Note: the PDK is modified. The flow below ran on IHP SG13G2 with a modified .lib file, in which the cells' delays, pin capacitances and power were randomly rescaled. The results are therefore not those of the original IHP SG13G2. The other PDK files (.lef, .gds, wire RC) are unchanged.

==> config.mk <==
export PLATFORM = ihp-sg13g2
export DESIGN_NAME = router_nport_core
export DESIGN_NICKNAME = d
export VERILOG_FILES = /design/src/rtl/router_nport_core.sv
export SDC_FILE = /design/constraint.sdc
export NUM_CORES = 1
export LEC_CHECK = 0
export ABC_AREA = 1
export ABC_CLOCK_PERIOD_IN_PS = 9000
export BUFFER_PORTS_ARGS = -buffer_cell sg13g2_buf_4
export CAP_MARGIN = 10
export CORE_MARGIN = 35
export CORE_UTILIZATION = 30
export CTS_BUF_LIST = sg13g2_buf_8
export DETAILED_ROUTE_END_ITERATION = 12
export GPL_ROUTABILITY_DRIVEN = 0
export LIB_FILES = /design/modified/sg13g2_stdcell_typ_1p20V_25C.lib
export PLACE_DENSITY = 0.42
export SLEW_MARGIN = 5
export SYNTH_ARGS = -nofsm -noshare
export SYNTH_HDL_FRONTEND = slang
export SYNTH_SLANG_ARGS = --single-unit
==> constraint.sdc <==
create_clock -name clk1 -period 9 [get_ports clk1]
set_input_delay 0.9 -clock clk1 [delete_from_list [all_inputs] [get_ports clk1]]
set_output_delay 0.9 -clock clk1 [all_outputs]
set_load 0.01 [all_outputs]
==> src/rtl/router_nport_core.sv <==
// router_nport_core
//   Single-clock 1xN packet router core. Parses {header, payload..., parity} packets from one
//   byte stream and steers each packet into one of NUM_PORTS output FIFOs. Adds illegal-header
//   drop, truncation detection and a per-port idle-reader timeout that soft-flushes a FIFO.
// Ports
//   clk1             : sole clock, rising edge
//   reset            : asynchronous, active-high, clears all state
//   packet_valid_i   : source presents a byte on packet_in
//   packet_in        : packet byte; header = {len[7:2], dest[1:0]}
//   read_enable      : per-port pop request
//   packet_out       : registered per-port read data, port k = packet_out[8k+7:8k]
//   packet_valid_o   : per-port FIFO non-empty
//   busy             : byte on packet_in is not accepted this cycle
//   stop_packet_send : OR of all FIFO-full flags
//   err              : 1-cycle pulse on parity mismatch, illegal header or truncation
//   flush            : per-port 1-cycle pulse when that FIFO is soft-flushed by the timeout
module router_nport_core #(
    parameter int unsigned NUM_PORTS = 3,
    parameter int unsigned DEPTH     = 16,
    parameter int unsigned TIMEOUT   = 30
) (
    input  logic                   clk1,
    input  logic                   reset,
    input  logic                   packet_valid_i,
    input  logic [7:0]             packet_in,
    input  logic [NUM_PORTS-1:0]   read_enable,
    output logic [8*NUM_PORTS-1:0] packet_out,
    output logic [NUM_PORTS-1:0]   packet_valid_o,
    output logic                   busy,
    output logic                   stop_packet_send,
    output logic                   err,
    output logic [NUM_PORTS-1:0]   flush
);

    localparam int unsigned AW = $clog2(DEPTH);
    localparam int unsigned TW = $clog2(TIMEOUT + 1);
    localparam logic [AW:0]   PtrOne = (AW + 1)'(1);
    localparam logic [TW-1:0] TmoOne = TW'(1);
    localparam logic [TW-1:0] TmoMax = TW'(TIMEOUT - 1);

    typedef enum logic [1:0] {StIdle, StLoad, StCheck, StDrop} state_e;

    state_e      state_q;
    logic [1:0]  dest_q;
    logic [5:0]  len_q;
    logic [5:0]  cnt_q;
    logic [7:0]  par_q;
    logic [7:0]  par_rx_q;
    logic        err_q;

    logic [AW:0]   wptr_q [NUM_PORTS];
    logic [AW:0]   rptr_q [NUM_PORTS];
    logic [7:0]    mem_q  [NUM_PORTS][DEPTH];
    logic [7:0]    dout_q [NUM_PORTS];
    logic [TW-1:0] tmo_q  [NUM_PORTS];
    logic [NUM_PORTS-1:0] flush_q;

    logic [NUM_PORTS-1:0] empty;
    logic [NUM_PORTS-1:0] full;
    logic [3:0]           full_ext;
    logic [NUM_PORTS-1:0] wr_en;
    logic [NUM_PORTS-1:0] rd_en;
    logic [1:0]           hdr_dest;
    logic                 dest_legal;
    logic                 hdr_legal;
    logic                 busy_c;
    logic                 accept;

    always_comb begin
        empty    = '0;
        full     = '0;
        full_ext = '0;
        for (int k = 0; k < NUM_PORTS; k++) begin
            empty[k] = (wptr_q[k] == rptr_q[k]);
            full[k]  = (wptr_q[k][AW] != rptr_q[k][AW]) &&
                       (wptr_q[k][AW-1:0] == rptr_q[k][AW-1:0]);
        end
        // Pad to the full 2-bit dest space so any header value can index it.
        full_ext[NUM_PORTS-1:0] = full;
    end

    assign hdr_dest   = packet_in[1:0];
    assign dest_legal = (32'(hdr_dest) < NUM_PORTS);
    assign hdr_legal  = dest_legal && (packet_in[7:2] != 6'd0);

    // Illegal headers are never stalled: they are dropped, so FIFO state is irrelevant.
    assign busy_c = ((state_q == StIdle) && dest_legal && full_ext[hdr_dest]) ||
                    ((state_q == StLoad) && full_ext[dest_q]) ||
                    (state_q == StCheck);
    assign accept = packet_valid_i && !busy_c;

    always_comb begin
        wr_en = '0;
        rd_en = '0;
        for (int k = 0; k < NUM_PORTS; k++) begin
            wr_en[k] = accept &&
                       (((state_q == StIdle) && hdr_legal && (hdr_dest == 2'(k))) ||
                        ((state_q == StLoad) && (dest_q == 2'(k))));
            rd_en[k] = read_enable[k] && !empty[k];
        end
    end

    // Packet parser FSM.
    always_ff @(posedge clk1 or posedge reset) begin
        if (reset) begin
            state_q  <= StIdle;
            dest_q   <= 2'd0;
            len_q    <= 6'd0;
            cnt_q    <= 6'd0;
            par_q    <= 8'd0;
            par_rx_q <= 8'd0;
            err_q    <= 1'b0;
        end else begin
            err_q <= 1'b0;
            unique case (state_q)
                StIdle: begin
                    if (accept) begin
                        if (hdr_legal) begin
                            dest_q  <= hdr_dest;
                            len_q   <= packet_in[7:2];
                            cnt_q   <= 6'd0;
                            par_q   <= packet_in;
                            state_q <= StLoad;
                        end else begin
                            err_q   <= 1'b1;
                            state_q <= StDrop;
                        end
                    end
                end
                StLoad: begin
                    if (!packet_valid_i) begin
                        // Truncated packet: bytes already stored are left in the FIFO.
                        err_q   <= 1'b1;
                        state_q <= StIdle;
                    end else if (accept) begin
                        if (cnt_q == len_q) begin
                            par_rx_q <= packet_in;
                            state_q  <= StCheck;
                        end else begin
                            cnt_q <= cnt_q + 6'd1;
                            par_q <= par_q ^ packet_in;
                        end
                    end
                end
                StCheck: begin
                    err_q   <= (par_rx_q != par_q);
                    state_q <= StIdle;
                end
                StDrop: begin
                    if (!packet_valid_i) state_q <= StIdle;
                end
                default: state_q <= StIdle;
            endcase
        end
    end

    // FIFO pointers, read data and idle-reader timeout.
    always_ff @(posedge clk1 or posedge reset) begin
        if (reset) begin
            flush_q <= '0;
            for (int k = 0; k < NUM_PORTS; k++) begin
                wptr_q[k] <= '0;
                rptr_q[k] <= '0;
                dout_q[k] <= 8'd0;
                tmo_q[k]  <= '0;
            end
        end else begin
            flush_q <= '0;
            for (int k = 0; k < NUM_PORTS; k++) begin
                if (wr_en[k]) wptr_q[k] <= wptr_q[k] + PtrOne;
                if (rd_en[k]) begin
                    rptr_q[k] <= rptr_q[k] + PtrOne;
                    dout_q[k] <= mem_q[k][rptr_q[k][AW-1:0]];
                end
                if (empty[k] || read_enable[k]) begin
                    tmo_q[k] <= '0;
                end else if (tmo_q[k] == TmoMax) begin
                    // Soft flush discards stored bytes; a byte written this same edge survives.
                    tmo_q[k]   <= '0;
                    flush_q[k] <= 1'b1;
                    rptr_q[k]  <= wptr_q[k];
                end else begin
                    tmo_q[k] <= tmo_q[k] + TmoOne;
                end
            end
        end
    end

    // Storage array carries no reset; pointers alone define validity.
    always_ff @(posedge clk1) begin
        for (int k = 0; k < NUM_PORTS; k++) begin
            if (wr_en[k]) mem_q[k][wptr_q[k][AW-1:0]] <= packet_in;
        end
    end

    always_comb begin
        packet_out     = '0;
        packet_valid_o = '0;
        for (int k = 0; k < NUM_PORTS; k++) begin
            packet_out[8*k +: 8] = dout_q[k];
            packet_valid_o[k]    = !empty[k];
        end
    end

    assign busy             = busy_c;
    assign stop_packet_send = |full;
    assign err              = err_q;
    assign flush            = flush_q;

endmodule

==> ihp-sg13g2_excerpts/config.mk <==
# Some lines of ihp-sg13g2/config.mk
# A value set with ?= is a default, which the design's own settings replace.
export DONT_USE_CELLS += \
sg13g2_lgcp_1 \
sg13g2_sighold \
sg13g2_slgcp_1 \
sg13g2_dfrbp_2
export MIN_ROUTING_LAYER    ?= Metal2
export MAX_ROUTING_LAYER    ?= Metal5
==> ihp-sg13g2_excerpts/tech.lef <==
# Some lines of ihp-sg13g2/lef/sg13g2_tech.lef
LAYER Metal1
  TYPE ROUTING ;
  DIRECTION HORIZONTAL ;
  PITCH 0.42 ;
  WIDTH 0.16 ;
END Metal1
LAYER Metal2
  TYPE ROUTING ;
  DIRECTION VERTICAL ;
  PITCH 0.48 ;
  WIDTH 0.20 ;
END Metal2
LAYER Metal3
  TYPE ROUTING ;
  DIRECTION HORIZONTAL ;
  PITCH 0.42 ;
  WIDTH 0.20 ;
END Metal3
LAYER Metal4
  TYPE ROUTING ;
  DIRECTION VERTICAL ;
  PITCH 0.48 ;
  WIDTH 0.20 ;
END Metal4
LAYER Metal5
  TYPE ROUTING ;
  DIRECTION HORIZONTAL ;
  PITCH 0.42 ;
  WIDTH 0.20 ;
END Metal5
# Some lines of ihp-sg13g2/lef/sg13g2_stdcell.lef
SITE CoreSite
  CLASS CORE ;
  SIZE 0.48 BY 3.78 ;
END CoreSite
==> ihp-sg13g2_excerpts/setRC.tcl <==
# Some lines of ihp-sg13g2/setRC.tcl
# Resistance in kohm and capacitance in pF, per um of wire. Final timing uses extracted values instead.
set_layer_rc -layer Metal2 -resistance 2.53519E-03 -capacitance 1.69121E-04
set_layer_rc -layer Metal3 -resistance 1.54329E-03 -capacitance 1.82832E-04
set_layer_rc -layer Metal4 -resistance 6.31424E-04 -capacitance 1.66454E-04
set_layer_rc -layer Metal5 -resistance 6.84051E-04 -capacitance 8.57431E-05
set_wire_rc -signal -resistance 2.07259E-03 -capacitance 1.73072E-04
set_wire_rc -clock -resistance 2.48603E-03 -capacitance 1.44812E-04
==> ihp-sg13g2_excerpts/modified/cells.lib <==
/* modified .lib (not the original values) */
/* An excerpt, not the whole library; the values are the modified ones that the flow read. It holds,
   for a selection of cell families, the type with the most total area after synthesis of run 1.
   Some cells of the worst setup path after synthesis of run 1 are included. Delay tables are given
   for some arcs of that path, cut to the rows and columns near its slews and loads. The other
   tables are samples, cut to their first index points. Everything else is left out. */
/* /design/modified/sg13g2_stdcell_typ_1p20V_25C.lib (modified) */
library (sg13g2_stdcell_typ_1p20V_25C) {
  delay_model : table_lookup;
  capacitive_load_unit (1,pf);
  leakage_power_unit : "1pW";
  time_unit : "1ns";
  voltage_unit : "1V";
  input_threshold_pct_fall : 50;
  input_threshold_pct_rise : 50;
  nom_voltage : 1.2;
  output_threshold_pct_fall : 50;
  output_threshold_pct_rise : 50;
  slew_lower_threshold_pct_fall : 20;
  slew_lower_threshold_pct_rise : 20;
  slew_upper_threshold_pct_fall : 80;
  slew_upper_threshold_pct_rise : 80;
  power_lut_template (POWER_7x7ds1) {
    variable_1 : input_transition_time;
    variable_2 : total_output_net_capacitance;
  }
  lu_table_template (TIMING_DELAY_7x7ds1) {
    variable_1 : input_net_transition;
    variable_2 : total_output_net_capacitance;
  }
  power_lut_template (passive_POWER_7x1ds1) {
    variable_1 : input_transition_time;
  }
  cell (sg13g2_a21oi_1) {
    area : 9.072;
    cell_leakage_power : 106.464;
    pin (Y) {
      direction : "output";
      function : "!((A1*A2)+B1)";
      internal_power () {
        related_pin : "B1";
        rise_power (POWER_7x7ds1) {
          index_1 ("0.0186, 0.0966, 0.174");
          index_2 ("0.001, 0.0234, 0.039");
          values ( \
            "0.0020284, 0.00243311, 0.00239577", \
            "0.00197463, 0.00220801, 0.00225145", \
            "0.00211392, 0.00213877, 0.00219259" \
          );
        }
      }
    }
    pin (A1) {
      direction : "input";
      capacitance : 0.00331531;
      rise_capacitance : 0.00328451;
      fall_capacitance : 0.00334611;
    }
    pin (A2) {
      direction : "input";
      capacitance : 0.00335444;
      rise_capacitance : 0.0034054;
      fall_capacitance : 0.00330348;
    }
    pin (B1) {
      direction : "input";
      capacitance : 0.00316612;
      rise_capacitance : 0.00324368;
      fall_capacitance : 0.00308857;
    }
  }
  cell (sg13g2_a21oi_2) {
    area : 14.5152;
    pin (Y) {
      direction : "output";
      function : "!((A1*A2)+B1)";
      timing () {
        related_pin : "A2";
        timing_sense : negative_unate;
        timing_type : combinational;
        cell_rise (TIMING_DELAY_7x7ds1) {
          index_1 ("0.0186, 0.0966");
          index_2 ("0.001, 0.0468, 0.078");
          values ( \
            "0.0571148, 0.20801, 0.309179", \
            "0.0879744, 0.245119, 0.346431" \
          );
        }
      }
    }
    pin (A1) {
      direction : "input";
      capacitance : 0.00639434;
      rise_capacitance : 0.00633392;
      fall_capacitance : 0.00645476;
    }
    pin (A2) {
      direction : "input";
      capacitance : 0.00668831;
      rise_capacitance : 0.0067885;
      fall_capacitance : 0.00658812;
    }
    pin (B1) {
      direction : "input";
      capacitance : 0.00620412;
      rise_capacitance : 0.00635982;
      fall_capacitance : 0.00604842;
    }
  }
  cell (sg13g2_and2_1) {
    area : 9.072;
    cell_leakage_power : 123.849;
    pin (X) {
      direction : "output";
      function : "(A*B)";
      timing () {
        related_pin : "A";
        timing_sense : positive_unate;
        timing_type : combinational;
        cell_rise (TIMING_DELAY_7x7ds1) {
          index_1 ("0.0186, 0.0966");
          index_2 ("0.001, 0.0234");
          values ( \
            "0.105413, 0.21478", \
            "0.156595, 0.26751" \
          );
        }
      }
    }
    pin (A) {
      direction : "input";
      capacitance : 0.00223745;
      rise_capacitance : 0.00223905;
      fall_capacitance : 0.00223585;
    }
    pin (B) {
      direction : "input";
      capacitance : 0.00223179;
      rise_capacitance : 0.00227876;
      fall_capacitance : 0.00218481;
    }
  }
  cell (sg13g2_buf_16) {
    area : 45.36;
    pin (X) {
      direction : "output";
      function : "A";
      timing () {
        related_pin : "A";
        timing_sense : positive_unate;
        timing_type : combinational;
        cell_rise (TIMING_DELAY_7x7ds1) {
          index_1 ("0.0186, 0.0966, 0.174");
          index_2 ("0.001, 0.3744");
          values ( \
            "0.0783574, 0.181919", \
            "0.131054, 0.236286", \
            "0.165236, 0.273291" \
          );
        }
      }
    }
    pin (A) {
      direction : "input";
      capacitance : 0.0148334;
      rise_capacitance : 0.0150821;
      fall_capacitance : 0.0145847;
    }
  }
  cell (sg13g2_buf_8) {
    area : 23.5872;
    cell_leakage_power : 865.863;
    pin (X) {
      direction : "output";
      function : "A";
      timing () {
        related_pin : "A";
        timing_sense : positive_unate;
        timing_type : combinational;
        cell_rise (TIMING_DELAY_7x7ds1) {
          index_1 ("0.0186, 0.0966, 0.174");
          index_2 ("0.001, 0.1872");
          values ( \
            "0.0782186, 0.180195", \
            "0.13115, 0.234773", \
            "0.165586, 0.271958" \
          );
        }
        cell_fall (TIMING_DELAY_7x7ds1) {
          index_1 ("0.0966, 0.174, 0.3294");
          index_2 ("0.001, 0.1872");
          values ( \
            "0.140277, 0.233731", \
            "0.174912, 0.271396", \
            "0.224944, 0.328271" \
          );
        }
      }
    }
    pin (A) {
      direction : "input";
      capacitance : 0.00745223;
      rise_capacitance : 0.0075767;
      fall_capacitance : 0.00732777;
    }
  }
  cell (sg13g2_dfrbpq_1) {
    area : 48.9888;
    cell_leakage_power : 694.302;
    pin (Q) {
      direction : "output";
      function : "IQ";
      timing () {
        related_pin : "CLK";
        timing_sense : non_unate;
        timing_type : rising_edge;
        cell_rise (TIMING_DELAY_7x7ds1) {
          index_1 ("0.0186, 0.0966");
          index_2 ("0.001, 0.0234");
          values ( \
            "0.215711, 0.305747", \
            "0.267559, 0.358389" \
          );
        }
      }
    }
    pin (CLK) {
      direction : "input";
      capacitance : 0.00285277;
      rise_capacitance : 0.00305843;
      fall_capacitance : 0.00261283;
      internal_power () {
        rise_power (passive_POWER_7x1ds1) {
          index_1 ("0.0186, 0.0966");
          values ( \
            "0.00618621, 0.00596988" \
          );
        }
      }
    }
    pin (D) {
      direction : "input";
      capacitance : 0.00146221;
      rise_capacitance : 0.00145182;
      fall_capacitance : 0.00147261;
    }
    pin (RESET_B) {
      direction : "input";
      capacitance : 0.00523926;
      rise_capacitance : 0.00524949;
      fall_capacitance : 0.00523073;
    }
    ff (IQ,IQN) {
      clear : "RESET_B'";
      clocked_on : "CLK";
      next_state : "D";
    }
  }
  cell (sg13g2_inv_1) {
    area : 5.4432;
    cell_leakage_power : 60.4831;
    pin (Y) {
      direction : "output";
      function : "!(A)";
      timing () {
        related_pin : "A";
        timing_sense : negative_unate;
        timing_type : combinational;
        cell_rise (TIMING_DELAY_7x7ds1) {
          index_1 ("0.0186, 0.0966");
          index_2 ("0.001, 0.0234, 0.039");
          values ( \
            "0.0298188, 0.123101, 0.185799", \
            "0.0577584, 0.1847, 0.249896" \
          );
        }
      }
    }
    pin (A) {
      direction : "input";
      capacitance : 0.00318287;
      rise_capacitance : 0.00324031;
      fall_capacitance : 0.00312544;
    }
  }
  cell (sg13g2_mux2_1) {
    area : 18.144;
    cell_leakage_power : 330.094;
    pin (X) {
      direction : "output";
      function : "(!S*A0)+(S*A1)";
      timing () {
        related_pin : "A0";
        timing_sense : positive_unate;
        timing_type : combinational;
        cell_rise (TIMING_DELAY_7x7ds1) {
          index_1 ("0.0186, 0.0966");
          index_2 ("0.001, 0.0234");
          values ( \
            "0.0909821, 0.172309", \
            "0.13188, 0.213591" \
          );
        }
      }
    }
    pin (A0) {
      direction : "input";
      capacitance : 0.00308641;
      rise_capacitance : 0.00313354;
      fall_capacitance : 0.00303927;
    }
    pin (A1) {
      direction : "input";
      capacitance : 0.00320192;
      rise_capacitance : 0.00324886;
      fall_capacitance : 0.00315498;
    }
    pin (S) {
      direction : "input";
      capacitance : 0.00560584;
      rise_capacitance : 0.00565721;
      fall_capacitance : 0.00555447;
    }
  }
  cell (sg13g2_nand2_1) {
    area : 7.2576;
    cell_leakage_power : 123.493;
    pin (Y) {
      direction : "output";
      function : "!(A*B)";
    }
    pin (A) {
      direction : "input";
      capacitance : 0.0023376;
      rise_capacitance : 0.00237139;
      fall_capacitance : 0.00230382;
    }
    pin (B) {
      direction : "input";
      capacitance : 0.00241228;
      rise_capacitance : 0.00250778;
      fall_capacitance : 0.00231676;
    }
  }
  cell (sg13g2_nand3_1) {
    area : 9.072;
    pin (Y) {
      direction : "output";
      function : "!(A*B*C)";
      timing () {
        related_pin : "A";
        timing_sense : negative_unate;
        timing_type : combinational;
        cell_fall (TIMING_DELAY_7x7ds1) {
          index_1 ("0.0186, 0.0966, 0.174");
          index_2 ("0.001, 0.0234");
          values ( \
            "0.0562299, 0.230711", \
            "0.0888584, 0.277864", \
            "0.10961, 0.322981" \
          );
        }
      }
    }
    pin (A) {
      direction : "input";
      capacitance : 0.00233261;
      rise_capacitance : 0.00236175;
      fall_capacitance : 0.00230348;
    }
    pin (B) {
      direction : "input";
      capacitance : 0.00243769;
      rise_capacitance : 0.00252308;
      fall_capacitance : 0.0023523;
    }
    pin (C) {
      direction : "input";
      capacitance : 0.00241313;
      rise_capacitance : 0.0025112;
      fall_capacitance : 0.00231505;
    }
  }
  cell (sg13g2_nor2_1) {
    area : 7.2576;
    cell_leakage_power : 106.142;
    pin (Y) {
      direction : "output";
      function : "!(A+B)";
      timing () {
        related_pin : "A";
        timing_sense : negative_unate;
        timing_type : combinational;
        cell_fall (TIMING_DELAY_7x7ds1) {
          index_1 ("0.0186, 0.0966");
          index_2 ("0.001, 0.0234");
          values ( \
            "0.0281646, 0.0858586", \
            "0.0576091, 0.138037" \
          );
        }
      }
      internal_power () {
        related_pin : "B";
        rise_power (POWER_7x7ds1) {
          index_1 ("0.0186, 0.0966, 0.174");
          index_2 ("0.001, 0.0234");
          values ( \
            "0.00113793, 0.00135076", \
            "0.00109543, 0.00122173", \
            "0.00117393, 0.00121046" \
          );
        }
      }
    }
    pin (A) {
      direction : "input";
      capacitance : 0.00243254;
      rise_capacitance : 0.00240974;
      fall_capacitance : 0.00245534;
    }
    pin (B) {
      direction : "input";
      capacitance : 0.00233525;
      rise_capacitance : 0.00239422;
      fall_capacitance : 0.00227627;
    }
  }
  cell (sg13g2_o21ai_1) {
    area : 9.072;
    cell_leakage_power : 172.23;
    pin (Y) {
      direction : "output";
      function : "!((A1+A2)*B1)";
      timing () {
        related_pin : "A1";
        timing_sense : negative_unate;
        timing_type : combinational;
        cell_rise (TIMING_DELAY_7x7ds1) {
          index_1 ("0.0186, 0.0966, 0.174");
          index_2 ("0.001, 0.0234");
          values ( \
            "0.0962518, 0.322023", \
            "0.137302, 0.368686", \
            "0.163993, 0.408622" \
          );
        }
      }
    }
    pin (A1) {
      direction : "input";
      capacitance : 0.0032704;
      rise_capacitance : 0.00336025;
      fall_capacitance : 0.00318055;
    }
    pin (A2) {
      direction : "input";
      capacitance : 0.00324038;
      rise_capacitance : 0.00342171;
      fall_capacitance : 0.00305905;
    }
    pin (B1) {
      direction : "input";
      capacitance : 0.00311334;
      rise_capacitance : 0.00320063;
      fall_capacitance : 0.00302605;
    }
  }
  cell (sg13g2_or2_1) {
    area : 9.072;
    cell_leakage_power : 190.726;
    pin (X) {
      direction : "output";
      function : "(A+B)";
      timing () {
        related_pin : "A";
        timing_sense : positive_unate;
        timing_type : combinational;
        cell_rise (TIMING_DELAY_7x7ds1) {
          index_1 ("0.0186, 0.0966");
          index_2 ("0.001, 0.0234, 0.039");
          values ( \
            "0.0873684, 0.189629, 0.25695", \
            "0.144972, 0.248043, 0.315447" \
          );
        }
      }
    }
    pin (A) {
      direction : "input";
      capacitance : 0.0025675;
      rise_capacitance : 0.00255767;
      fall_capacitance : 0.00257732;
    }
    pin (B) {
      direction : "input";
      capacitance : 0.002389;
      rise_capacitance : 0.00244292;
      fall_capacitance : 0.00233508;
    }
  }
  cell (sg13g2_tiehi) {
    area : 7.2576;
    cell_leakage_power : 84.1958;
    pin (L_HI) {
      direction : "output";
      function : "1";
    }
  }
  cell (sg13g2_xnor2_1) {
    area : 14.5152;
    cell_leakage_power : 206.453;
    pin (Y) {
      direction : "output";
      function : "!(A^B)";
      timing () {
        related_pin : "A";
        timing_sense : non_unate;
        timing_type : combinational;
        cell_rise (TIMING_DELAY_7x7ds1) {
          index_1 ("0.0186, 0.0966");
          index_2 ("0.001, 0.0234, 0.039");
          values ( \
            "0.0745227, 0.255389, 0.378595", \
            "0.112255, 0.299459, 0.423164" \
          );
        }
      }
    }
    pin (A) {
      direction : "input";
      capacitance : 0.00477852;
      rise_capacitance : 0.00480673;
      fall_capacitance : 0.00475031;
    }
    pin (B) {
      direction : "input";
      capacitance : 0.00432506;
      rise_capacitance : 0.00434317;
      fall_capacitance : 0.00430696;
    }
  }
}
Results with the modified .lib:
Word-level counts from Yosys, hierarchy flattened. Memories as Yosys holds them, arrays and structs flattened. Cells that the tools add are included.

Equality and inequality tests: 29. $add $sub $neg: 10. Order comparisons: 12. Reductions and logical operators: 48. Bitwise logic cells: 7. Multiplexer cells: 75.

Operator list (number): 2-to-1 mux 128 bit (7); OR reduction 128 bit (2); 2-to-1 mux 8 bit (14); binary-select mux 8 bit (select 4 bit) (3); demux 8 bit (select 4 bit) (3); 2-to-1 mux 5 bit (15); adder 5 x 1 -> 5 bit (second input constant) (9); >= comparator 5 bit (second input constant) (6); 2-to-1 mux 6 bit (5); inverter 4 -> 5 bit (6); logical AND 1 bit (24); 2-to-1 mux 2 bit (8); one-hot mux 8 bit (2 select lines) (1); == test 5 bit (3); == test 5 bit (second input constant) (3); < comparator 5 x 1 -> 1 bit (second input constant) (3); 2-to-1 mux 1 bit (14); == test 4 bit (3); != test 2 bit (second input constant) (6); one-hot mux 6 bit (2 select lines) (1); == test 2 bit (second input constant) (4); logical OR 1 bit (8); != test 8 bit (1); one-hot mux 2 bit (4 select lines) (1); 19 further kinds (31).

Memories: 1. Word-level logic and storage cells: 202. RAM bits: 384. Output and inout port bits: 33. Input bits: 14. Register bits after elaboration: 105.

Memories: mem_q (words 3, bits a word 128, read ports 3, clocked after Yosys merged registers in 0, wr ports 1, RTL line 53) `logic [7:0] mem_q [NUM_PORTS][DEPTH];`.

Depth between registers and ports, before layout. Gate-level depths: netlist of run 1.

Depth in word-level cells: 15. Gate-level depth with buffers: 19. Mapped depth without buffers: 15.

Worst setup path before layout of run 1. OpenSTA, ideal clock, no wires.

Path type: input -> register. From: input port packet_in[1]. To: memory mem_q[0][14] (netlist bit). Setup time: 0.174 ns. Cell stages on the path: 16. Buffers on the path: 7. Arrival time: 2.463 ns. Setup slack: 6.363 ns. Required time: 8.826 ns. Cell sequence: buf_8 -> buf_8 -> nor2_1 -> a21oi_2 -> nand2b_1 -> nand4_1 -> buf_8 -> nor2_2 -> buf_8 -> nand3_1 -> buf_4 -> nor2_2 -> buf_8 -> buf_16 -> nor2_1 -> a21oi_2.

Longest elaborated chain between the ends: 13. Elaborated cells between the ends (all ways): 36. Classes of those cells: order compare: 1; eq/ne: 2; mux: 13; reduce/logical: 20.

RTL lines: from (decl) (RTL line 25) `input logic [7:0] packet_in,`; < comparator 2 bit / binary-select mux 1 bit (select 2 bit) (equally long branches) (RTL line 83, 87); logical AND 1 bit / 2-to-1 mux 1 bit (equally long branches) (RTL line 87) `assign busy_c = ((state_q == StIdle) && dest_legal && full_ext[hdr_dest]) ||`; logical AND 1 bit (RTL line 87); logical OR 1 bit (RTL line 87); logical OR 1 bit (RTL line 88) `((state_q == StLoad) && full_ext[dest_q]) ||`; logical NOT 1 bit (RTL line 90) `assign accept = packet_valid_i && !busy_c;`; logical AND 1 bit (RTL line 90); logical AND 1 bit (RTL line 96) `wr_en[k] = accept &&`; 2-to-1 mux 1 bit (RTL line 192) `if (wr_en[k]) mem_q[k][wptr_q[k][AW-1:0]] <= packet_in;`; 2-to-1 mux 128 bit (not written as such) (RTL line 192); OR reduction 128 bit (no line); 2-to-1 mux 2 bit (no line) / 2-to-1 mux 128 bit (equally long branches) (2 in a row); to (decl) (RTL line 53).

Parallel ways exist; a longest one is shown, timed or not. The select of a mux whose other input is x is not followed.

Final worst setup path of run 1.
From: register rptr_q[2] (netlist bit). To: memory mem_q[0][343] (netlist bit).

Longest elaborated chain between the ends: 15. Elaborated cells between the ends (all ways): 28. Classes of those cells: eq/ne: 1; mux: 15; reduce/logical: 12.

RTL lines: from (decl) (RTL line 52) `logic [AW:0] rptr_q [NUM_PORTS];`; from (signal, indexed assignment) (RTL line 172) `rptr_q[k] <= rptr_q[k] + PtrOne;`; from (signal, indexed assignment) (RTL line 181) `rptr_q[k] <= wptr_q[k];`; == test 4 bit * (RTL line 76) `(wptr_q[k][AW-1:0] == rptr_q[k][AW-1:0]);`; logical AND 1 bit * (RTL line 75) `full[k] = (wptr_q[k][AW] != rptr_q[k][AW]) &&`; binary-select mux 1 bit (select 2 bit), on equally long branches (RTL line 87, 88); 2-to-1 mux 1 bit, on equally long branches (RTL line 87, 88); logical AND 1 bit, on equally long branches (RTL line 87, 88); logical OR 1 bit * (RTL line 87); logical OR 1 bit * (RTL line 88); logical NOT 1 bit * (RTL line 90); logical AND 1 bit * (RTL line 90); logical AND 1 bit (RTL line 96); 2-to-1 mux 1 bit (RTL line 192); 2-to-1 mux 128 bit (not written as such) (RTL line 192); OR reduction 128 bit (no line); 2-to-1 mux 2 bit (no line) / 2-to-1 mux 128 bit (equally long branches) (2 in a row).

Mark *: on every way between the ends. The rest lies on a longest branch, timed or not. The select of a mux whose other input is x is not followed.

Cells and area after synthesis of run 1, for the excerpt's cell types.
Cells by type: dfrbpq_1 (number 489, area 23955.5 um^2); nor2_1 (number 684, area 4964.2 um^2); a21oi_1 (number 368, area 3338.5 um^2); buf_8 (number 87, area 2052.1 um^2); buf_16 (number 26, area 1179.4 um^2); nand2_1 (number 157, area 1139.4 um^2); o21ai_1 (number 77, area 698.5 um^2); inv_1 (number 114, area 620.5 um^2); nand3_1 (number 63, area 571.5 um^2); xnor2_1 (number 26, area 377.4 um^2); mux2_1 (number 18, area 326.6 um^2); a21oi_2 (number 18, area 261.3 um^2); and2_1 (number 7, area 63.5 um^2); or2_1 (number 1, area 9.1 um^2); tiehi (number 1, area 7.3 um^2); other types (21) (number 639, area 6763.1 um^2); total (number 2775, area 46327.9 um^2).

Slew, load and delay along the worst setup path after synthesis of run 1. OpenSTA, ideal clock, no wires.

Path type: input -> register. Arrival at the input port: 0.9000 ns.

Arc by arc: buf_8 (arc A -> X, edges rise -> rise, input transition 0.0000 ns, output load 0.0203 pF, arc delay 0.0761 ns, arrival at the output 0.9761 ns); buf_8 (arc A -> X, edges rise -> rise, input transition 0.0319 ns, output load 0.0279 pF, arc delay 0.1020 ns, arrival at the output 1.0781 ns); nor2_1 (arc A -> Y, edges rise -> fall, input transition 0.0391 ns, output load 0.0099 pF, arc delay 0.0612 ns, arrival at the output 1.1393 ns); a21oi_2 (arc A2 -> Y, edges fall -> rise, input transition 0.0498 ns, output load 0.0042 pF, arc delay 0.0803 ns, arrival at the output 1.2197 ns); nand2b_1 (arc A_N -> Y, edges rise -> rise, input transition 0.0541 ns, output load 0.0025 pF, arc delay 0.0919 ns, arrival at the output 1.3116 ns); nand4_1 (arc C -> Y, edges rise -> fall, input transition 0.0366 ns, output load 0.0073 pF, arc delay 0.1736 ns, arrival at the output 1.4852 ns); buf_8 (arc A -> X, edges fall -> fall, input transition 0.1525 ns, output load 0.0227 pF, arc delay 0.1765 ns, arrival at the output 1.6616 ns); nor2_2 (arc B -> Y, edges fall -> rise, input transition 0.0411 ns, output load 0.0076 pF, arc delay 0.0651 ns, arrival at the output 1.7268 ns); buf_8 (arc A -> X, edges rise -> rise, input transition 0.0596 ns, output load 0.0193 pF, arc delay 0.1162 ns, arrival at the output 1.8429 ns); nand3_1 (arc A -> Y, edges rise -> fall, input transition 0.0351 ns, output load 0.0031 pF, arc delay 0.0796 ns, arrival at the output 1.9226 ns); buf_4 (arc A -> X, edges fall -> fall, input transition 0.0738 ns, output load 0.0198 pF, arc delay 0.1429 ns, arrival at the output 2.0655 ns); nor2_2 (arc B -> Y, edges fall -> rise, input transition 0.0445 ns, output load 0.0076 pF, arc delay 0.0663 ns, arrival at the output 2.1318 ns); buf_8 (arc A -> X, edges rise -> rise, input transition 0.0701 ns, output load 0.0294 pF, arc delay 0.1289 ns, arrival at the output 2.2608 ns); buf_16 (arc A -> X, edges rise -> rise, input transition 0.0425 ns, output load 0.0388 pF, arc delay 0.1050 ns, arrival at the output 2.3658 ns); nor2_1 (arc B -> Y, edges rise -> fall, input transition 0.0346 ns, output load 0.0060 pF, arc delay 0.0438 ns, arrival at the output 2.4096 ns); a21oi_2 (arc B1 -> Y, edges fall -> rise, input transition 0.0382 ns, output load 0.0014 pF, arc delay 0.0538 ns, arrival at the output 2.4634 ns).

Arrival time: 2.4634 ns. Required time: 8.8264 ns. Setup slack: 6.3630 ns.

Results with the modified .lib:
==> results of run 1 <==
report_power, final:
group          switching [mW]  internal, mW
clock network           0.573         0.543
registers               0.319          2.27
logic                    1.28         0.516
registers in the layout (all words and copies together) (netlist names), 2 cells and up:
| register | count |
|---|---|
| cnt_q | 6 |
| dest_q | 2 |
| flush | 3 |
| len_q | 6 |
| mem_q | 384 |
| packet_out | 24 |
| par_q | 8 |
| par_rx_q | 8 |
| rptr_q | 15 |
| state_q | 2 |
| tmo_q | 15 |
| wptr_q | 15 |
per-stage QoR:
step                      area, µm²  std cells  hold WS (ns)  util, %  power [mW]
final                         49100       3294         0.382     32.1        5.51
after global routing          49100       3294         0.413     32.1        5.97
after CTS                     49100       3294         0.391     32.1        5.58
after detailed placement      47100       3206         0.373     30.8        4.44
after global placement        47100       3206         0.362     30.8        4.41
after floorplan               49100       3158         0.334        -        3.77
per-layer routing:
metal   GRT usage, %  share of wire (%)
Metal5             0              0.039
Metal2          14.9                 53
Metal4        0.0555                1.7
Metal3          10.4                 45
worst max-delay path by stage:
| stage | end | slack, ns |
|---|---|---|
| after global routing | mem_q[0][338] | 4.88 |
| after detailed placement | mem_q[0][338] | 5.15 |
| after global placement | mem_q[0][73] | 5.20 |
| final | mem_q[0][343] | 5.32 |
| after CTS | mem_q[0][338] | 5.28 |
| after floorplan | cnt_q[0] | 4.97 |
kinds of logic (layout without fill, tap and decap cells):
| kind of cell | count (synthesis) | in the layout |
|---|---|---|
| AND/OR/NAND/NOR | 1230 | 1230 |
| flip-flops | 489 | 489 |
| XOR/XNOR | 41 | 41 |
| other | 1 | 384 |
| AO/OA/AOI/OAI | 571 | 571 |
| buffers and inverters | 425 | 561 |
| multiplexers | 18 | 18 |
layout by cell type, fill, tap and decap left out, types with 10 or more instances in the layout:
master	instances
xnor2_1	26
tiehi	384
a21o_1	20
buf_8	81
nand3_1	63
nor2_1	684
nor3_2	16
a221oi_1	62
inv_1	121
dfrbpq_1	489
nor4_1	129
mux2_1	18
xor2_1	15
a21oi_2	18
nor2_2	49
buf_4	46
a21oi_1	368
nor2b_1	18
buf_1	293
nor3_1	80
nand2b_1	10
nand2_1	157
o21ai_1	77
a22oi_1	26
area by class of cell:
cell class              instances  area [µm²]
multi-input cells            1860       16800
clock buffers                  81        1910
tie cells                     384        2790
flip-flops and latches        489       24000
clock inverters                 7        38.1
inverters                     134         838
repair buffers                339        2790
fillers                     10200      104000
worst max-delay path: cells and delay by family (launching register included):
| kind | cells | cell delay, ns |
|---|---|---|
| flip-flops | 1 | 0.36 |
| buffers and inverters | 5 | 1.31 |
| AND/OR/NAND/NOR | 12 | 1.82 |
==> summary.txt, run 1 <==
Global route
  • Largest net degree at the start of global routing: 17
  • Number of global-route vias before repair: a little over 20000
  • Gr usage total: under 10%
  • Grt ovf: 0
  • Initial antenna violation count: 0
  • Global-route wire length before repair: between 150000 and 200000 µm

Synthesis
  • Leading register cell type out of synthesis: dfrbpq_1
  • Avg Inst Size Synth: 16.7 µm²
  • Post-synth cell types: 36
  • Compound-cell area share of the yosys netlist: 12.4%
  • Cell area after synthesis: 0.0463 mm²
  • Most frequent cell after synthesis: nor2_1
  • Main combinational cell family by area after synthesis: simple AND/OR/NAND/NOR gates
  • Mux cell area share after synthesis: less than 1%
  • Simple-gate share of the synthesized area: 21.8%
  • Warnings, synthesis: 2
  • Top cell type's share of synthesized area: around half
  • Xor/xnor share of the synthesized area: 1.28%
  • Register area share after synthesis: roughly half
  • Yosys top cell by area: dfrbpq_1
  • Synth top cells by count: nor2_1, dfrbpq_1, a21oi_1
  • Synthesized flop and latch total: around 490
  • Mapped Cells: between 2000 and 3000
  • Largest cells by area after synthesis: dfrbpq_1, nor2_1, a21oi_1

Outcome
  • Failing checks: fanout limit
  • Status: complete, but fails checks

Timing
  • Max-fanout violation count: 1
  • Worst-margin pin slew: roughly 0.78 ns
  • Clk_skew: roughly 0.025 ns
  • Finish-stage setup viols: 0
  • Final TNS setup: 0 ns
  • Final Hold Viols: 0
  • Max Freq: around 0.27 GHz
  • Unrepaired setup endpoints after global routing: no
  • Part of the cycle the worst path needs: between 40 and 50%
  • Setup WS post-layout: roughly 5.3 ns
  • Final Max Tran Viols: 0
  • Post-layout minimum cycle time: about 3.7 ns
  • Rel. slew slack: 69.1%

Critical path
  • Critical path class: flop to flop
  • Crit path launch: rptr_q[2]
  • Worst R2R Path Depth: 17
  • Crit-path cells: buf_1 -> nor2_1 -> nor2_2 -> nor2_1 -> nand2_2 -> nor3_2 -> nor2_2 -> nand4_1 -> nor3_2 -> nor2b_2 -> buf_1 -> buf_1 -> buf_1 -> buf_1 -> nor3_1 -> nor2_1 -> nor2_1
  • Worst setup EP type: flop
  • Crit path max fanout: 8
  • Worst r2r dst: mem_q[0][343]
  • Critical path's largest stage delay: around 0.44 ns
  • CP max stage cell: nand4_1
  • Startpoint Class: flop
  • Flop-to-flop setup slack: roughly 5.3 ns
  • Arrival time of the worst setup path: 4.03 ns
  • WP data required: 9.35 ns
  • RR Startpoint: rptr_q[2]
  • Most frequent CP cell: buf_1

Clock tree
  • CTS root buf: buf_8
  • Clock-pin slew on the worst setup and hold paths: 0.05 ns
  • Max clock buf depth: 3
  • Clock Latency Late Sink: about 0.54 ns
  • CTS buffer count: 79
  • # Post-CTS Setup Buffers: 0
  • Htree depth: 4
  • # hold bufs at CTS: 0
  • TritonCTS clock tree: done
  • Clock Sinks: between 400 and 500
  • Post-CTS sizing: 0

Hold path
  • Worst hold path endpoint: tmo_q[0]
  • Class of the worst hold path: flop to flop
  • Min-Delay Startpoint: tmo_q[0]
  • Hold depth: 1

Route
  • Initial drt markers: between 800 and 900
  • Routed Antenna Nets: 0
  • DR vias: 19800
  • WL Metal2: approximately 55000 µm
  • 1st-pass router iterations: 4
  • Metal3 WL: approximately 47000 µm
  • Wirelength per Cell: 31.6 µm
  • Routed WL: 104000 µm
  • Avg Vias per Cell: between 6 and 7
  • Metal4 wire length: 1770 µm
  • Remaining DRCs: 0

Pwr
  • Leak: around 9500 nW
  • VDD IR max: between 1500 and 2000 µV
  • Cell Pwr Density: approximately 110 mW/mm²

Final layout
  • Syn-to-layout area delta: 5.96%
  • Nets@finish: approximately 3300
  • Share of layout cells above drive strength 1: 7.26%
  • Antenna fix cells: 0

Floorplanning
  • Io pins: between 40 and 50
  • Starting Density: 30.3%
  • Die X-Extent: ~460 µm
  • Tapcells inserted: 0
  • # rows: approximately 100
  • CORE AREA: approximately 0.15 mm²
  • Chip height: 463 µm
  • Die Area: ~0.21 mm²

Placed design
  • Port bufs: 46
  • Dpl hpwl: 79700 µm
  • Dpl ws: between 5 and 6 ns

Job
  • MaxCap Viol Count: 0
(Power assumes the default switching activity.)
==> run 2, diff against run 1 <==
--- a/config.mk
+++ b/config.mk
@@ -6,7 +6,7 @@
 export NUM_CORES = 1
 export LEC_CHECK = 0
 export ABC_AREA = 1
-export ABC_CLOCK_PERIOD_IN_PS = 9000
+export ABC_CLOCK_PERIOD_IN_PS = 3200
 export BUFFER_PORTS_ARGS = -buffer_cell sg13g2_buf_4
 export CAP_MARGIN = 10
 export CORE_MARGIN = 35
@@ -15,7 +15,7 @@
 export DETAILED_ROUTE_END_ITERATION = 12
 export GPL_ROUTABILITY_DRIVEN = 0
 export LIB_FILES = /design/modified/sg13g2_stdcell_typ_1p20V_25C.lib
-export PLACE_DENSITY = 0.42
+export PLACE_DENSITY = 0.44
 export SLEW_MARGIN = 5
 export SYNTH_ARGS = -nofsm -noshare
 export SYNTH_HDL_FRONTEND = slang
==> constraint.sdc (replaced) <==
create_clock -name clk1 -period 3.2 [get_ports clk1]
set_input_delay 0.32 -clock clk1 [delete_from_list [all_inputs] [get_ports clk1]]
set_output_delay 0.32 -clock clk1 [all_outputs]
set_load 0.01 [all_outputs]
Results with the modified .lib:
==> run 2 against run 1 <==
Net effect: the run still ends with fanout limit unresolved; design area up 0.62%; worst hold slack worse by 0.29 ns; via count up 0.48%; largest cell class unchanged.
==> summary.txt, run 2 (synthesis results as in run 1) <==
Outcome
  • Status: complete, but fails checks
  • Failing checks: fanout limit

Critical path
  • Worst setup EP type: flop
  • Arrival time of the worst setup path: 3.27 ns (-0.76 ns)
  • Crit path launch: state_q[1]
  • RR Startpoint: state_q[1]
  • WP data required: 3.55 ns (-5.80 ns)
  • Critical path class: flop to flop
  • Crit path max fanout: 8 (unchanged)
  • Startpoint Class: flop

Timing
  • Final Hold Viols: 0 (unchanged)
  • Max-fanout violation count: 1 (unchanged)
  • Finish-stage setup viols: 0 (unchanged)
  • Post-layout minimum cycle time: 2.92 ns (-0.761 ns)
  • Final Max Tran Viols: 0 (unchanged)
  • Final TNS setup: 0 ns (unchanged)
  • Unrepaired setup endpoints after global routing: no
  • Max Freq: 0.342 GHz (+26%)
  • Clk_skew: 0.0232 ns (-0.00183 ns)
  • Rel. slew slack: 75.7% (+6.6 points)
  • Worst-margin pin slew: 0.610 ns (-0.166 ns)
  • Part of the cycle the worst path needs: 91.3% (+50 points)

Route
  • Metal3 WL: 47000 µm (-0.45%)
  • Avg Vias per Cell: 5.99 (-0.40%)
  • DR vias: 19900 (+0.48%)
  • WL Metal2: 52500 µm (-4.5%)
  • Metal4 wire length: 1470 µm (-17%)
  • 1st-pass router iterations: 4 (unchanged)
  • Wirelength per Cell: 30.4 µm (-3.8%)
  • Routed Antenna Nets: 0 (unchanged)
  • Initial drt markers: 858 (+2.0%)
  • Remaining DRCs: 0 (unchanged)
  • Routed WL: 101000 µm (-2.9%)

Final layout
  • Nets@finish: 3327 (+0.79%)
  • Multi-input logic area: 0.0168 mm² (about the same)
  • Commonest non-fill, non-tap cell in the layout: nor2_1
  • Fillers: 10100 (-0.41%)
  • Max reg flops: 384 (unchanged)
  • FF/Latch Area: 0.0240 mm² (unchanged)
  • Commonest cells after routing, fill and taps aside: nor2_1, dfrbpq_1, tiehi, a21oi_1, buf_1
  • Share of layout cells above drive strength 1: 7.91% (+0.66 points)
  • Syn-to-layout area delta: 6.61%
  • Antenna fix cells: 0 (unchanged)
  • Final instance area: 0.0494 mm² (+0.62%)

Pwr
  • Switching power: 6.03 mW (+180%)
  • Clock Power Share: 20.6% (+0.2 points)
  • Cell Pwr Density: 313 mW/mm² (+180%)
  • Leak: 9520 nW (-0.22%)
  • Combinational cell fraction of total power: 32.8% (+0.3 points)
  • Sequential group share of total power: 46.5% (-0.5 points)
  • Int Pwr: 9.44 mW (+180%)
  • Sw Share: 39.0% (-0.42 points)
  • VDD IR max: 5490 µV (+190%)

Floorplanning
  • Tapcells inserted: 0 (unchanged)
  • CORE AREA: 0.153 mm² (unchanged)
  • Chip height: 463 µm (unchanged)
  • Io pins: 47 (unchanged)
  • Die X-Extent: 463 µm (unchanged)
  • Die Area: 0.214 mm² (unchanged)
  • # rows: 103 (unchanged)
  • Starting Density: 30.3% (unchanged)

Placed design
  • Dpl hpwl: 77800 µm (-2.4%)
  • Port bufs: 46 (unchanged)
  • DP Area: 0.0473 mm² (+0.42%)

Global route
  • Number of global-route vias before repair: 20700 (+0.73%)
  • Gr usage total: 6.06% (-0.17 points)
  • Global-route wire length before repair: 152000 µm (-2.2%)
  • Initial antenna violation count: 0 (unchanged)
  • Largest net degree at the start of global routing: 17 (unchanged)
  • Grt ovf: 0 (unchanged)

Clock tree
  • CTS buffer count: 80 (+1.3%)
  • Max clock buf depth: 3 (unchanged)
  • Clock Latency Late Sink: 0.55 ns (about the same)
  • TritonCTS clock tree: done
  • Clock-pin slew on the worst setup and hold paths: 0.05 ns (about the same)
  • Clock Sinks: 489 (unchanged)
  • CTS root buf: buf_8
  • Htree depth: 4 (unchanged)

Job
  • MaxCap Viol Count: 0 (unchanged)

Hold path
  • Min-Delay Startpoint: packet_in[7]
  • Class of the worst hold path: input pin to flop
[run 2: path summary, 6_finish.rpt]
kind | end | slack [ns] | cells past startpoint
max in group asynchronous | tmo_q[13] | 1.88 | 5
hold / removal | mem_q[0][263] | 0.09 | 3
min in group asynchronous | dest_q[1] | 0.62 | 3
setup / recovery | mem_q[0][252] | 0.28 | 12
hold reg to reg | tmo_q[0] | 0.39 | 1
setup reg to reg | mem_q[0][252] | 0.28 | 12
[run 2: per-layer routing]
metal	GRT usage, %	share of wire [%]
Metal2	14.2	52
Metal3	10.3	47
Metal4	0.0287	1.5
Metal5	0	0
[run 2: worst max-delay path: stages, from the launching register on]
cell and delay, ns:
dfrbpq_1 0.39, nor2_1 0.17, a22oi_1 0.16, nor3_2 0.09, nor2_2 0.08, nand4_1 0.31
buf_2 0.27, nor2_2 0.18, nand3_1 0.34, nor2_2 0.27, buf_1 0.30, nor2_1 0.08
a21oi_1 0.08
[run 2: power by group through the flow]
stage	clock network [mW]	registers (mW)	logic [mW]
finish	3.20	7.21	5.08
detailed placement	0	7.29	5.15
global route	3.50	7.39	5.90
global placement	0	7.26	5.11
CTS	3.28	7.22	5.18
floorplan	0	6.97	3.62
[run 2: through the flow]
stage               std cells  utilization [%]  power, mW  hold slack (ns)  setup slack [ns]
finish                   3323             32.3       15.5           0.0899             0.280
detailed placement       3228             31.0       12.4            0.369             0.207
floorplan                3158                -       10.6            0.334              1.13
CTS                      3322             32.3       15.7          0.00639             0.207
global route             3323             32.3       16.8          0.00549           0.00959
global placement         3228             31.0       12.4            0.362             0.240
[run 2: timing repair]
action                                 in CTS  in global routing
endpoints found under the hold margin       2                  0
resized for setup                           0                  1
setup endpoints to repair                   0                 12
hold buffers                                2                  0
setup buffers                               0                  1
[run 2: layout make-up]
cell class | instances | share of cell area (%)
sequential | 489 | 48.5
multi-input combinational | 1860 | 34.0
timing repair buffer | 364 | 6.13
tie | 384 | 5.64
clock buffer | 83 | 3.96
inverter | 134 | 1.70
clock inverter | 9 | 0.0992
==> run 3, diff against run 2 <==
--- a/config.mk
+++ b/config.mk
@@ -16,6 +16,7 @@
 export GPL_ROUTABILITY_DRIVEN = 0
 export LIB_FILES = /design/modified/sg13g2_stdcell_typ_1p20V_25C.lib
 export PLACE_DENSITY = 0.44
+export SETUP_SLACK_MARGIN = 0.5
 export SLEW_MARGIN = 5
 export SYNTH_ARGS = -nofsm -noshare
 export SYNTH_HDL_FRONTEND = slang
Results with the modified .lib:
==> run 3 against run 2 <==
Net effect: global-route usage about the same; design area increased by 1.4%; combinational power up 1%; the flow still finishes with violations (fanout limit); die area stayed put; maximum frequency up 16%; critical endpoint is now mem_q[0][207].
==> summary.txt, run 3 (synthesis results as in run 1) <==
Critical path
  • CP max stage cell: xnor2_1
  • Worst setup EP type: flop
  • Flop-to-flop setup slack: 0.69 ns (+0.41 ns)
  • Startpoint Class: flop
  • Critical path's largest stage delay: 0.34 ns (-0.05 ns)
  • Worst r2r dst: mem_q[0][207]
  • Critical path class: flop to flop
  • Most frequent CP cell: nor2_2
  • Crit-path cells: xnor2_1 -> nor3_2 -> nor2_2 -> nand4_1 -> buf_2 -> buf_2 -> nor2_2 -> nand3_1 -> buf_1 -> nor2_2 -> buf_8 -> nor2_1 -> a21oi_1
  • Arrival time of the worst setup path: 2.87 ns (-0.40 ns)
  • RR Startpoint: wptr_q[4]
  • Worst R2R Path Depth: 13 (+1)
  • WP data required: 3.55 ns (about the same)
  • Crit path max fanout: 7 (-1)

Placed design
  • Port bufs: 46 (unchanged)
  • Placed Cells: 3228 (unchanged)
  • Dpl hpwl: 77800 µm (unchanged)

Clock tree
  • TritonCTS clock tree: done
  • CTS root buf: buf_8
  • Max clock buf depth: 3 (unchanged)
  • Clock-pin slew on the worst setup and hold paths: 0.05 ns (about the same)
  • Clock Latency Late Sink: 0.55 ns (about the same)
  • Clock Sinks: 489 (unchanged)
  • CTS buffer count: 80 (unchanged)
  • Htree depth: 4 (unchanged)

Route
  • Avg Vias per Cell: 5.97 (-0.41%)
  • Routed WL: 102000 µm (+0.60%)
  • 1st-pass router iterations: 5 (+1)
  • Routed Antenna Nets: 0 (unchanged)
  • DR vias: 20100 (+0.67%)
  • Remaining DRCs: 0 (unchanged)
  • Wirelength per Cell: 30.2 µm (-0.48%)
  • Initial drt markers: 847 (-1.3%)

Final layout
  • Share of layout cells above drive strength 1: 10.2% (+2.3 points)
  • Layout Cells excl Fill: 3359 (+1.1%)
  • Multi-input logic area: 0.0168 mm² (+0.28%)
  • FF/Latch Area: 0.0240 mm² (about the same)
  • Max reg flops: 384 (unchanged)
  • Commonest non-fill, non-tap cell in the layout: nor2_1
  • Syn-to-layout area delta: 8.15%
  • Nets@finish: 3362 (+1.1%)
  • Commonest cells after routing, fill and taps aside: nor2_1, dfrbpq_1, tiehi, a21oi_1, buf_1
  • Fillers: 10100 (-0.33%)

Global route
  • Global-route wire length before repair: 152000 µm (+0.10%)
  • Number of global-route vias before repair: 20700 (+0.077%)
  • Gr usage total: 6.07% (about the same)
  • Largest net degree at the start of global routing: 17 (unchanged)
  • Grt ovf: 0 (unchanged)
  • Initial antenna violation count: 0 (unchanged)

Hold path
  • Min-Delay Startpoint: packet_in[7]
  • Worst hold path endpoint: mem_q[0][263]
  • Class of the worst hold path: input pin to flop
  • Hold depth: 3 (unchanged)

Floorplanning
  • Die Area: 0.214 mm² (unchanged)
  • Starting Density: 30.3% (unchanged)
  • Chip height: 463 µm (unchanged)
  • CORE AREA: 0.153 mm² (unchanged)
  • Die X-Extent: 463 µm (unchanged)
  • Tapcells inserted: 0 (unchanged)
  • # rows: 103 (unchanged)
  • Io pins: 47 (unchanged)

Pwr
  • Leak: 9480 nW (-0.46%)
  • Cell Pwr Density: 311 mW/mm² (-0.95%)
  • VDD IR max: 5510 µV (+0.38%)

Timing
  • Max Freq: 0.398 GHz (+16%)
  • Final Hold Viols: 0 (unchanged)
  • Post-layout minimum cycle time: 2.51 ns (-0.407 ns)
  • Finish-stage setup viols: 0 (unchanged)
  • Final TNS setup: 0 ns (unchanged)
  • Worst-margin pin slew: 0.585 ns (-0.0249 ns)
  • Clk_skew: 0.0225 ns (-0.000694 ns)
  • Final Max Tran Viols: 0 (unchanged)
  • Part of the cycle the worst path needs: 78.5% (-13 points)
  • Rel. slew slack: 76.7% (+0.99 points)
  • Max-fanout violation count: 1 (unchanged)
  • Unrepaired setup endpoints after global routing: yes

Outcome
  • Status: complete, but fails checks
  • Failing checks: fanout limit

Job
  • MaxCap Viol Count: 0 (unchanged)
## run 3: through the flow
stage,hold slack [ns],power [mW],worst slack [ns],area (µm²),util [%]
2_1_floorplan,0.334,10.6,1.13,49100,-
3_3_place_gp,0.362,12.4,0.240,47300,31.0
3_5_place_dp,0.369,12.4,0.207,47300,31.0
4_1_cts,0.00639,15.7,0.508,49500,32.4
5_1_grt,0.00587,16.9,0.408,50100,32.8
6_report,0.0922,15.6,0.687,50100,32.8
## run 3: where the power goes
part | switching, mW | internal [mW]
Combinational | 3.62 | 1.52
Clock | 1.62 | 1.57
Sequential | 0.817 | 6.40
## run 3: cell type report
cell class	count	share of cell area [%]
sequential	489	47.9
multi-input combinational	1860	33.6
timing repair buffer	399	7.31
tie	384	5.56
clock buffer	83	3.91
inverter	134	1.68
clock inverter	9	0.0978
antenna	1	0.0109
## run 3: critical path, delay by kind of cell (launching register included)
kind | cells | cell delay [ns]
compound gates | 1 | 0.08
simple gates | 7 | 0.91
flops | 1 | 0.29
xor+xnor | 1 | 0.34
buf+inv | 4 | 0.72
## run 3: how the worst max path moves through the flow
stage / to / start / cells past startpoint
finish: mem_q[0][207] / wptr_q[4] / 13
global route: mem_q[0][308] / rptr_q[2] / 16
CTS: mem_q[0][13] / rptr_q[12] / 14
detailed placement: mem_q[0][151] / packet_in[1] / 14
global placement: mem_q[0][147] / packet_in[1] / 14
floorplan: cnt_q[0] / reset / 1
## run 3: per-layer routing
metal	GRT usage [%]	routed length, µm	vias to the layer above
Metal1	-	-	10400
Metal2	14.2	53100	9387
Metal3	10.3	47000	237
Metal4	0.0287	1450	6
Metal5	0	25	-
## run 3: repair_timing
item	CTS	global route
setup buffers	8	28
endpoints found under the setup margin	156	336
hold endpoints to repair	2	0
hold buffers	2	0
resized for setup	4	106
pin swaps	4	13
